==> src/rtl/cdc_bus_sender.sv <==
// Source-domain half of a toggle (two-phase) req/ack bus synchronizer.
// A word accepted on in_valid/in_ready is held on tx_data while tx_req toggles.
// The block then waits for the destination's rx_ack toggle, which arrives
// through a plain flop chain. It also reports ack timeouts, spurious acks and
// a count of completed transfers.
//
// state    | meaning
// ---------+---------------------------------------------------------------
// IDLE     | no transfer outstanding, in_ready high
// WAIT_ACK | tx_req toggled, waiting for synchronized ack to match tx_req
module cdc_bus_sender #(
    parameter int WIDTH          = 8,
    parameter int SYNC_STAGES    = 2,
    parameter int TIMEOUT_CYCLES = 0,
    parameter int CNT_WIDTH      = 16
) (
    input  logic                 clk,
    input  logic                 reset_n,
    input  logic                 in_valid,
    output logic                 in_ready,
    input  logic [WIDTH-1:0]     in_data,
    output logic                 tx_req,
    output logic [WIDTH-1:0]     tx_data,
    input  logic                 rx_ack,
    output logic                 busy,
    output logic                 timeout_err,
    output logic                 proto_err,
    output logic [CNT_WIDTH-1:0] xfer_cnt
);

    typedef enum logic {
        IDLE     = 1'b0,
        WAIT_ACK = 1'b1
    } state_t;

    // Counter only needs to reach TIMEOUT_CYCLES; keep at least one bit when disabled.
    localparam int TW = (TIMEOUT_CYCLES > 0) ? $clog2(TIMEOUT_CYCLES + 1) : 1;
    localparam logic [TW-1:0] TO_LIMIT = TW'(TIMEOUT_CYCLES);

    state_t                 state_q, state_d;
    logic [SYNC_STAGES-1:0] sync_q;
    logic                   tx_req_q, tx_req_d;
    logic [WIDTH-1:0]       tx_data_q, tx_data_d;
    logic [TW-1:0]          to_cnt_q, to_cnt_d;
    logic                   timeout_err_q, timeout_err_d;
    logic                   proto_err_q, proto_err_d;
    logic [CNT_WIDTH-1:0]   xfer_cnt_q, xfer_cnt_d;

    logic ack_s;
    logic ack_edge;
    logic match;

    assign ack_s    = sync_q[SYNC_STAGES-1];
    // ack_s is about to take the value of the previous stage; a difference means
    // ack_s changes on this edge.
    assign ack_edge = sync_q[SYNC_STAGES-1] ^ sync_q[SYNC_STAGES-2];
    assign match    = (ack_s == tx_req_q);

    // Bring rx_ack into the clk domain; pure shift, no logic between stages.
    always_ff @(posedge clk or negedge reset_n) begin
        if (!reset_n) begin
            sync_q <= '0;
        end else begin
            sync_q <= {sync_q[SYNC_STAGES-2:0], rx_ack};
        end
    end

    // Next-state, hold/launch of the request, timeout and status decode.
    always_comb begin
        state_d       = state_q;
        tx_req_d      = tx_req_q;
        tx_data_d     = tx_data_q;
        to_cnt_d      = to_cnt_q;
        xfer_cnt_d    = xfer_cnt_q;
        timeout_err_d = 1'b0;
        proto_err_d   = 1'b0;
        case (state_q)
            IDLE: begin
                proto_err_d = ack_edge;
                if (in_valid) begin
                    tx_data_d = in_data;
                    tx_req_d  = ~tx_req_q;
                    to_cnt_d  = '0;
                    state_d   = WAIT_ACK;
                end
            end
            WAIT_ACK: begin
                if (match) begin
                    state_d    = IDLE;
                    xfer_cnt_d = xfer_cnt_q + 1'b1;
                end else if ((TIMEOUT_CYCLES > 0) && (to_cnt_q != TO_LIMIT)) begin
                    to_cnt_d = to_cnt_q + 1'b1;
                    // Fires only on the step that reaches the limit; saturation
                    // prevents a second pulse for the same transfer.
                    if (to_cnt_q == TO_LIMIT - TW'(1)) begin
                        timeout_err_d = 1'b1;
                    end
                end
            end
            default: state_d = IDLE;
        endcase
    end

    // State and output registers; reset also drops tx_req back to 0.
    always_ff @(posedge clk or negedge reset_n) begin
        if (!reset_n) begin
            state_q       <= IDLE;
            tx_req_q      <= 1'b0;
            tx_data_q     <= '0;
            to_cnt_q      <= '0;
            timeout_err_q <= 1'b0;
            proto_err_q   <= 1'b0;
            xfer_cnt_q    <= '0;
        end else begin
            state_q       <= state_d;
            tx_req_q      <= tx_req_d;
            tx_data_q     <= tx_data_d;
            to_cnt_q      <= to_cnt_d;
            timeout_err_q <= timeout_err_d;
            proto_err_q   <= proto_err_d;
            xfer_cnt_q    <= xfer_cnt_d;
        end
    end

    assign in_ready    = (state_q == IDLE);
    assign busy        = (state_q == WAIT_ACK);
    assign tx_req      = tx_req_q;
    assign tx_data     = tx_data_q;
    assign timeout_err = timeout_err_q;
    assign proto_err   = proto_err_q;
    assign xfer_cnt    = xfer_cnt_q;

endmodule
==> config.mk <==
export PLATFORM = asap7
export DESIGN_NAME = cdc_bus_sender
export DESIGN_NICKNAME = d
export VERILOG_FILES = /design/src/rtl/cdc_bus_sender.sv
export SDC_FILE = /design/constraint.sdc
export NUM_CORES = 1
export LEC_CHECK = 0
export BUFFER_PORTS_ARGS = -buffer_cell BUFx2_ASAP7_75t_R
export CAP_MARGIN = 20
export CORE_MARGIN = 1
export CORE_UTILIZATION = 35
export CORNER = BC
export CTS_BUF_LIST = BUFx4_ASAP7_75t_R BUFx8_ASAP7_75t_R
export CTS_CLUSTER_DIAMETER = 5
export DETAILED_ROUTE_END_ITERATION = 16
export HOLD_SLACK_MARGIN = 12.0
export SLEW_MARGIN = 15
export SYNTH_ARGS = -nofsm -noshare
export SYNTH_HDL_FRONTEND = slang
export SYNTH_SLANG_ARGS = --single-unit
==> constraint.sdc <==
# times in ps, capacitances in fF
create_clock -name clk -period 190 [get_ports clk]
set_input_delay 19 -clock clk [delete_from_list [all_inputs] [get_ports clk]]
set_output_delay 19 -clock clk [all_outputs]
set_load 10 [all_outputs]
== Word-level counts from Yosys, hierarchy flattened ==
Index checks and enable logic that the tools add are counted.

* Register bits after elaboration: 29
* Input port bits: 12
* Output and inout bits: 29
* Logic and storage cells: 17

* $add $sub $neg: 1
* Equal/unequal tests: 1
* Muxes and demuxes: 4
* Bitwise logic cells: 3
* Reductions and logical operators: 2

{| class="wikitable"
|+ Operator list
! cell !! count
|-
| adder 16 x 1 -> 16 bit (second input constant) || 1
|-
| AND reduction 2 bit || 2
|-
| two-way mux 1 bit || 3
|-
| NOT 1 bit || 2
|-
| one-hot mux 1 bit (2 select lines) || 1
|-
| equality test 1 bit || 1
|-
| bitwise XOR 1 bit || 1
|}

== Logic depth before layout (Yosys ltp) ==
Gate-level depths: netlist of run 1.

* Depth in word-level cells: 3
* Depth in mapped cells: 5
* Depth with buffers taken out: 4

== Least setup slack after synthesis of run 1 ==
Ideal clock, no wire load.

* Path kind: register to register
* Start: reg state_q (netlist: busy)
* End: reg xfer_cnt_q[9] (netlist: xfer_cnt[9])
* Setup time: 16.0 ps
* Data arrival time: 203.8 ps
* Required time: 174.0 ps
* Setup slack: -29.9 ps
* Cell stages (with the launch flop): 6
* Path buffers: 1
* Period minus slack after synthesis: 219.9 ps
* Cell sequence: DFFASRHQNx1 OR4x1 OR4x1 BUFx6f OR4x1 XNOR2x1

* Cells in the longest elaborated chain, start to end: 1

{| class="wikitable"
|+ Ends and longest elaborated chain
! item !! line !! text
|-
| from (decl) || 40 || <nowiki>state_t state_q, state_d;</nowiki>
|-
| from (signal assigned) || 115 || <nowiki>state_q <= state_d;</nowiki>
|-
| AND reduction 2 bit (no source line) || n/a ||
|-
| to (signal assigned) || 121 || <nowiki>xfer_cnt_q <= xfer_cnt_d;</nowiki>
|-
| to (decl) || 47 || <nowiki>logic [CNT_WIDTH-1:0] xfer_cnt_q, xfer_cnt_d;</nowiki>
|}

Every way passes these cells.
A chain may end at the register's enable or synchronous reset.

== Worst setup path in the final report of run 1 ==
* Start: reg xfer_cnt_q[0] (netlist: xfer_cnt[0])
* End: reg xfer_cnt_q[7] (netlist: xfer_cnt[7])

* Cells in the longest elaborated chain, start to end: 1

{| class="wikitable"
|+ Ends and longest elaborated chain
! item !! line !! text
|-
| adder 16 x 1 -> 16 bit || 90 || <nowiki>xfer_cnt_d = xfer_cnt_q + 1'b1;</nowiki>
|}

Every way passes these cells.

==> impl_results.md, run 1 <==
- Status: finished clean
- Minimum hold slack: 14.2 ps
- I/O pins: between 40 and 50
- Min Tclk post-route: 186 ps
- CP max FO: 6
- Die Width: roughly 9.4 um
- Worst Setup End Kind: flip-flop
- Fin area: ~28 um2
- Largest stage delay, worst path: roughly 46 ps
- FF+latch count, synth: 29
- Die Span Y: around 9.4 um
- Asr flop ratio synth: between 90% and 100%
- GRT overflow: 0
- Grt M3 use: a little under an eighth
- Synth Cell Area: between 15 and 20 um2
- Slew @ Worst Pin: approximately 96 ps
- Inserted Clock Buffers: 5
- Critical path's most frequent cell: OR4x1
- Yosys warns: 1
- Buffers on Ports: 39
- Routed via count: between 1000 and 1500
- Reg2reg setup slack: 4 ps
- GR peak layer: M3
- Top-count cell post-synth: DFFASRHQNx1
- Rows: 27
- Vias in the first global route: around 1400
- Cell at the slowest stage of the critical path: DFFASRHQNx1
- Area Overhead vs Synth: 44.8%
- Area of the multi-input gates: between 6 and 7 um2
- Largest net degree at the start of global routing: 30
- Pre-antenna DRT Iters: 2
- Clock Latency Late Sink: 40 ps
- Synth area leader: DFFASRHQNx1
- Residual DRC: 0
- Clk_skew: 2.23 ps
- DRT iter0 DRCs: 31
- Routed Antenna Nets: 0
- DR WL/cell: between 1 and 1.5 um
- Final setup viols: 0
- Reg-to-reg startpoint: xfer_cnt[0]
- Top cell type's share of synthesized area: 57.1%
- Cell leakage power: 13.4 nW
- Placed Area: 25.0 um2
- Pwr dens: between 30000 and 40000 nW/um2
- RSZ-0062 raised after global routing: no
- Ant. Diodes: 0
- Grt M2 use: 10.5%
- TritonCTS clock tree: done
- WP depth: 5
- Post-synth top flop: DFFASRHQNx1
- Hold Crit Class: primary input to async pin
- Pre-CTS WS: between 7 and 8 ps
- Worst-path clk slew: 14 ps
- Core box area: between 50 and 60 um2
- Peak supply drop: approximately 7.3 mV
- Post-synthesis sequential area ratio: between 50% and 60%
- Reg2reg path depth: 5
- Setup ws final: slightly above 4 ps
- H-tree levels: 2
- FF+latch area: 11.0 um2
- Worst Path Required: 216 ps
- Share of cells above drive strength 1: 44.0%
- Relative slew slack: between 60 and 70%
- Total wire length: approximately 380 um
- Full die area: between 80 and 90 um2
- Setup crit start kind: flip-flop
- Final hold vios: 0
- First-pass GRT wire length: between 600 and 700 um
- Worst Path Buf+Inv: 1
- CP arrival: around 210 ps
- MaxCap Viol Count: 0
- Final worst path period share: 97.8%
- Critical setup path kind: flip-flop to flip-flop
- Max Freq: 5.38 GHz
- Max Root-Sink Buffers: 2
- Placed insts: about 250
- Final cell count without fillers: 279
- Worst r2r dst: xfer_cnt[7]
- Clock Tree Root: BUFx4
- Synth area leaders: DFFASRHQNx1 57%, XNOR2x2 7.5%, INVx1 6.4%
- Starting density of the core: 35.9%
- Routed vias/inst: approximately 5
- Yosys cell types: 19
- # clock sinks: 29
- Critical path's top delay family: simple AND/OR/NAND/NOR gates
- Cell count after synthesis: 122
- GPL Wtd Cong: between 0.5 and 0.6
- Total track usage: about 5.7%
- GRT M4 Usage: between 2 and 3%
- CP Cell Sequence: OR4x1 -> OR4x1 -> BUFx3 -> OAI21x1 -> AND2x2
- Layout fillers: approximately 300
- Top cells by count, synth: 29 x DFFASRHQNx1, 28 x INVx1, 9 x XNOR2x2, 8 x AND3x1, 8 x AO21x1
- Nets: roughly 240
- Slew Viols, Final: 0
- Dpl hpwl: around 270 um
- Mean area per synthesized cell: 0.158 um2
cells in the final DEF (no fill, tap or decap), drive strengths merged:
cell	n
AND2	5
TIEHI	29
OR2	3
OAI21	4
AO21	8
NAND2	1
OR3	6
OA21	1
OR5	1
INV	29
TIELO	1
OR4	7
XOR2	2
AND3	8
XNOR2	13
DFFASRHQN	29
BUF	78
where the power goes:
| group | total (mW) | switching (mW) | internal [mW] |
|---|---|---|---|
| Combinational | 0.593 | 0.388 | 0.204 |
| Sequential | 0.311 | 0.0301 | 0.281 |
| Clock | 0.192 | 0.0804 | 0.111 |
| Total | 1.09 | 0.499 | 0.596 |
routing by layer:
layer | part of all wire [%] | wire, um
M3 | 49 | 187
M4 | 7.7 | 29
M7 | 0 | 0
M2 | 35 | 131
M6 | 0 | 0
M5 | 8.2 | 31
area by class of cell:
type	count	area share, %
multi-input combinational	59	23.6
tie	30	4.71
clock inverter	1	0.209
clock buffer	7	3.09
sequential	29	39.5
timing repair buffer	71	18.9
inverter	28	4.40
tap	54	5.65
worst max path at each step:
stage | from | to | slack [ps]
2_1_floorplan | busy | xfer_cnt[9] | -30
3_3_place_gp | xfer_cnt[0] | xfer_cnt[12] | 12
3_5_place_dp | xfer_cnt[0] | xfer_cnt[9] | 7
4_1_cts | xfer_cnt[0] | xfer_cnt[7] | 5
5_1_grt | xfer_cnt[0] | xfer_cnt[9] | 0.4
6_report | xfer_cnt[0] | xfer_cnt[7] | 4
metrics by stage:
stage / setup TNS, ps / power (mW) / util [%]
6_report: 0 / 1.09 / 52.0
5_1_grt: 0 / 1.12 / 52.0
4_1_cts: 0 / 1.10 / 51.9
3_5_place_dp: 0 / 0.889 / 46.8
3_3_place_gp: 0 / 0.884 / 46.8
2_1_floorplan: -209 / 0.772 / -
cell families (layout without fill, tap and decap cells):
group | after synthesis | count (layout) | synth area share (%)
and+or+nand+nor | 31 | 31 | 14.8
AOI/OAI and AO/OA | 13 | 13 | 6.59
other | 2 | 30 | 0.455
xor gates and xnor gates | 15 | 15 | 12.8
buffers and inverters | 32 | 107 | 8.26
DFF | 29 | 29 | 57.1
flip-flops by register name, summed over array words and instances, names as in the netlist:
name,flops
busy,1
proto_err,1
sync_q,2
tx_data,8
tx_req,1
xfer_cnt,16
tightest hold or removal path, delay by kind of cell:
kind	cells	cell delay (ps)
buffers and inverters	3	63
repair_timing:
item / in CTS / in global routing
hold buffers: 25 / 1
setup buffers: 0 / 0
resized for setup: 0 / 0
hold endpoints to repair: 39 / 1
Power figures use the tool's default switching activity.
==> inputs of run 2 (changes only) <==
--- a/config.mk
+++ b/config.mk
@@ -5,14 +5,13 @@
 export SDC_FILE = /design/constraint.sdc
 export NUM_CORES = 1
 export LEC_CHECK = 0
-export BUFFER_PORTS_ARGS = -buffer_cell BUFx2_ASAP7_75t_R
 export CAP_MARGIN = 20
 export CORE_MARGIN = 1
 export CORE_UTILIZATION = 35
 export CORNER = BC
-export CTS_BUF_LIST = BUFx4_ASAP7_75t_R BUFx8_ASAP7_75t_R
 export CTS_CLUSTER_DIAMETER = 5
 export DETAILED_ROUTE_END_ITERATION = 16
+export DONT_BUFFER_PORTS = 1
 export HOLD_SLACK_MARGIN = 12.0
 export SLEW_MARGIN = 15
 export SYNTH_ARGS = -nofsm -noshare
==> run 2 against run 1 <==
Net effect: register-to-register slack better by 2 ps; count of clock-buffer cells in the layout is 1 higher; critical path depth is 1 lower; cell area shrank 6.1%; combinational power decreased by 4.9%; final cell count is 9.3% lower; highest routed layer unchanged; fmax grew 1.0%; utilization fell by 3.2 points; clock power about the same; largest power group unchanged.
==> impl_results.md, run 2 (synthesis results as in run 1) <==
- Worst Setup End Kind: flip-flop
- H-tree levels: 2
- Full die area: 88.6 um2
- Pwr dens: 40600 nW/um2
- Slew @ Worst Pin: 96.0 ps
- Reg-to-reg startpoint: xfer_cnt[2]
- Max Root-Sink Buffers: 2
- Worst r2r dst: xfer_cnt[9]
- Worst-path clk slew: 21 ps
- M3 Routed Length: between 150 and 200 um
- Dpl hpwl: approximately 260 um
- Placed Area: around 23 um2
- Total track usage: 5.08%
- GPL Wtd Cong: 0.502
- Slew Viols, Final: 0
- Hold Crit Class: primary input to flip-flop
- Max Freq: 5.43 GHz
- Total wire length: ~340 um
- Buffers on Ports: 0
- Clock Tree Root: BUFx2
- Starting density of the core: 35.9%
- Clock power share: around 18%
- MaxCap Viol Count: 0
- Die Width: about 9.4 um
- CP arrival: 206 ps
- CP endpoint: xfer_cnt[9]
- First-pass GRT wire length: around 560 um
- Final worst path period share: between 90% and 100%
- Min Tclk post-route: about 180 ps
- Most frequent cells in the layout: 31 x BUFx2, 29 x DFFASRHQNx1, 29 x TIEHIx1, 28 x INVx1, 20 x BUFx3
- Comb power frac: 53.0%
- P_int: 577 uW
- Critical setup path kind: flip-flop to flip-flop
- RSZ-0062 raised after global routing: no
- Final design utilization: about half
- Die Span Y: 9.42 um
- Fin area: 26.2 um2
- Commonest non-fill, non-tap cell in the layout: BUFx2
- DR WL/cell: between 1 and 1.5 um
- Crit path from: xfer_cnt[2]
- Status: finished clean
- Area Overhead vs Synth: 36.0%
- Pre-antenna DRT Iters: 3
- Inserted Clock Buffers: 5
- GRT overflow: 0
- Seq pwr share: just under 30%
- Worst Path Required: between 200 and 250 ps
- Clock Latency Late Sink: between 30 and 40 ps
- DRT iter0 DRCs: 26
- Peak supply drop: about 8.2 mV
- Share of cells above drive strength 1: 37.2%
- Routed Antenna Nets: 0
- Switching part of the total: approximately 46%
- Final setup viols: 0
- Final hold vios: 0
- Reg2reg path depth: 4
- Largest net degree at the start of global routing: 30
- M2 Routed Length: 117 um
- Rows: 27
- Vias in the first global route: 1288
- CP max FO: 7
- TritonCTS clock tree: done
- Ant. Diodes: 0
- Residual DRC: 0
- DR WL M4: roughly 30 um
- Reg2reg setup slack: between 5 and 6 ps
- # clock sinks: 29
- Routed via count: 1318
- Clk_skew: around 2.9 ps
- I/O pins: about 40
- Routed vias/inst: 5.21
- Switching Power: 487 uW
- Relative slew slack: 70.0%
- Nets: 210
- Setup crit start kind: flip-flop
- Max FFs per register: 16
- Post-CTS Setup Bufs: 0
- Cell leakage power: between 10 and 15 nW
- Core box area: 53.5 um2
run 2: worst max-delay path, cell delays in order, from the launching register on:
cell         delay [ps]
DFFASRHQNx1          46
OR4x1                36
OR4x2                43
OR4x1                33
XNOR2x1              10
run 2: per-stage QoR:
stage	hold WS, ps	total power [mW]	TNS, ps	std cells	setup WS (ps)
after detailed placement	2.95	0.850	0	220	6.60
after global placement	3.07	0.847	0	220	9.01
after CTS	13.3	1.07	0	253	3.69
after global routing	13.4	1.09	0	253	3.01
after floorplan	2.10	0.772	-209	150	-29.7
final	15.1	1.06	0	253	5.98
run 2: cell type report:
class	count	area, um2
clock buffer	8	0.904
inverter	28	1.22
fill	281	27.4
multi-input combinational	59	6.59
tie	30	1.31
tap	54	1.57
timing repair buffer	45	3.57
sequential	29	11.0
run 2: worst min path at each step:
| stage | from | endpoint | slack, ps | cells past startpoint |
|---|---|---|---|---|
| after CTS | in_data[7] | tx_data[7] | 13 | 4 |
| after global placement | reset_n | tx_data[5] | 3 | 0 |
| final | rx_ack | sync_q[0] | 15 | 4 |
| after floorplan | reset_n | busy | 2 | 0 |
| after detailed placement | reset_n | tx_data[2] | 3 | 0 |
| after global routing | in_data[4] | tx_data[4] | 13 | 4 |
run 2: power by group through the flow:
stage | clock [mW] | sequential, mW | combinational, mW
finish | 0.191 | 0.308 | 0.564
CTS | 0.194 | 0.308 | 0.566
global route | 0.200 | 0.311 | 0.580
global placement | 0 | 0.313 | 0.533
detailed placement | 0 | 0.314 | 0.536
floorplan | 0 | 0.334 | 0.438
run 2: routing by layer:
| metal | up-vias | GRT usage, % | part of all wire, % |
|---|---|---|---|
| M2 | 708 | 9.66 | 34 |
| M5 | 0 | 2.73 | 7.3 |
| M4 | 37 | 2.28 | 8.7 |
| M1 | 491 | - | - |
| M6 | 0 | 0 | 0 |
| M7 | - | 0 | 0 |
| M3 | 82 | 10.2 | 49 |
run 2: repair_timing:
action | CTS | global route
endpoints found under the hold margin | 40 | 0
hold buffers | 25 | 0
gates resized for setup | 0 | 1
endpoints found under the setup margin | 0 | 1
==> inputs of run 3 (changes only) <==
--- a/config.mk
+++ b/config.mk
@@ -7,7 +7,7 @@
 export LEC_CHECK = 0
 export CAP_MARGIN = 20
 export CORE_MARGIN = 1
-export CORE_UTILIZATION = 35
+export CORE_UTILIZATION = 45
 export CORNER = BC
 export CTS_CLUSTER_DIAMETER = 5
 export DETAILED_ROUTE_END_ITERATION = 16
==> run 3 against run 2 <==
Net effect: first-iteration DRC count shrank 50%; register-to-register slack is essentially flat; die area fell by 18%; largest cell class unchanged; critical path depth is 1 higher; critical endpoint is now xfer_cnt[7]; critical path type unchanged.
==> impl_results.md, run 3 (synthesis results as in run 1) <==
- Hold Path Depth: 4
- P_int: between 500 and 600 uW
- Nets: 208
- Resized cells post-CTS: 0
- CP arrival: about 210 ps
- Post-CTS Setup Bufs: 0
- Peak supply drop: between 15 and 20 mV
- Largest stage delay, worst path: 48 ps
- GRT overflow: 0
- Critical path's top delay family: simple AND/OR/NAND/NOR gates
- Status: finished clean
- DRT iter0 DRCs: 13
- Setup crit start kind: flip-flop
- Reg2reg setup slack: between 7 and 8 ps
- DR WL M4: 31 um
- Starting density of the core: between 40% and 50%
- RSZ-0062 raised after global routing: no
- Comb power frac: roughly 54%
- Critical path's most frequent cell: OR4x1
- Clock Tree Root: BUFx2
- # clock sinks: 29
- Fin area: between 20 and 30 um2
- Switching part of the total: a little under 50%
- MaxCap Viol Count: 0
- Layout fillers: 220
- H-tree levels: 2
- Most frequent cells in the layout: 31 x BUFx2, 29 x DFFASRHQNx1, 29 x TIEHIx1, 28 x INVx1, 18 x BUFx3
- Total track usage: under 10%
- Die Width: about 8.5 um
- GPL Wtd Cong: 0.532
- Setup ws final: ~7.0 ps
- Routed vias/inst: ~5.1
- Hold-fix buffers, CTS: 25
- Switching Power: about 480 uW
- Routed Antenna Nets: 0
- DR WL/cell: between 1 and 1.5 um
- Max Freq: about 5.5 GHz
- Vias in the first global route: approximately 1300
- Core box area: 40.2 um2
- Commonest non-fill, non-tap cell in the layout: BUFx2
- Clk_skew: 3.01 ps
- Max Root-Sink Buffers: 2
- Dpl hpwl: about 250 um
- Die Span Y: roughly 8.5 um
- Routed via count: around 1200
- CP Cell Sequence: OR4x1 -> OR4x1 -> BUFx3 -> OAI21x1 -> AND2x2
- Worst Path Required: around 210 ps
- M3 Routed Length: between 150 and 200 um
- Clock power share: 14.6%
- Inserted Clock Buffers: 5
- Clock Latency Late Sink: ~36 ps
- Worst Path Buf+Inv: 1
- Buffers on Ports: 0
- Final hold vios: 0
- Slew @ Worst Pin: about 90 ps
- Full die area: 72.9 um2
- Cell at the slowest stage of the critical path: DFFASRHQNx1
- Min Tclk post-route: 183 ps
- Seq pwr share: between 30% and 40%
- Reg2reg path depth: 5
- Pre-CTS WS: between 10 and 15 ps
- Hold Crit Endpoint: tx_data[0]
- Largest net degree at the start of global routing: 30
- Rows: 23
- Hold Crit Class: primary input to flip-flop
- Pwr dens: slightly below 40000 nW/um2
- Slew Viols, Final: 0
- Placed Area: approximately 23 um2
- I/O pins: 41
- Worst r2r dst: xfer_cnt[7]
- Residual DRC: 0
- CP max FO: 5
- Worst-path clk slew: between 20 and 25 ps
- Crit path from: xfer_cnt[0]
- Area Overhead vs Synth: 32.6%
- Relative slew slack: a little under three quarters
- M2 Routed Length: approximately 120 um
- Hold path start: in_data[0]
- Critical setup path kind: flip-flop to flip-flop
- Share of cells above drive strength 1: around 36%
- Final worst path period share: 96.3%
- Top Layer Used: M5
- Worst Setup End Kind: flip-flop
- Total wire length: about 340 um
- TritonCTS clock tree: done
- First-pass GRT wire length: between 500 and 600 um
- Reg-to-reg startpoint: xfer_cnt[0]
- Final setup viols: 0
- Ant. Diodes: 0
- Pre-antenna DRT Iters: 4
- Cell leakage power: around 12 nW
- Max FFs per register: 16
run 3: metrics by stage:
step / utilization [%] / total power [mW] / setup TNS [ps] / cells / hold slack [ps]
after floorplan: - / 0.772 / -209 / 150 / 2.10
after global placement: 57.2 / 0.832 / 0 / 210 / 2.83
after detailed placement: 57.2 / 0.836 / 0 / 210 / 2.90
after CTS: 63.4 / 1.01 / 0 / 243 / 13.1
after global routing: 63.4 / 1.03 / 0 / 243 / 12.3
final: 63.4 / 1.00 / 0 / 243 / 13.8
run 3: power groups by stage:
stage	Combinational, mW	Sequential (mW)	Clock, mW
floorplan	0.438	0.334	0
global route	0.562	0.316	0.156
finish	0.545	0.312	0.147
CTS	0.548	0.312	0.149
global placement	0.514	0.318	0
detailed placement	0.518	0.319	0
run 3: cell type report:
type | instances | area (um2) | area share, %
inverters | 28 | 1.22 | 4.80
clock inverters | 1 | 0.0729 | 0.286
flip-flops and latches | 29 | 11.0 | 43.1
tie cells | 30 | 1.31 | 5.14
clock buffers | 7 | 0.612 | 2.40
multi-input cells | 59 | 6.58 | 25.8
well taps | 46 | 1.34 | 5.25
repair buffers | 43 | 3.40 | 13.3
run 3: how the worst max path moves through the flow:
stage                         endpoint  depth (start not counted)
after floorplan            xfer_cnt[9]                          5
after global placement    xfer_cnt[10]                          5
after detailed placement   xfer_cnt[9]                          4
after CTS                  xfer_cnt[9]                          4
after global routing       xfer_cnt[7]                          5
final                      xfer_cnt[7]                          5
run 3: routing by layer:
layer,GRT usage [%],vias up
M7,0,-
M6,0,0
M5,2.98,0
M4,3.55,33
M3,12.7,72
M2,12.5,643
M1,-,485
run 3: tightest hold or removal path: cells and delay by family:
family          cells  cell delay (ps)
compound gates      1               12
buf+inv             2               22
simple gates        1               11
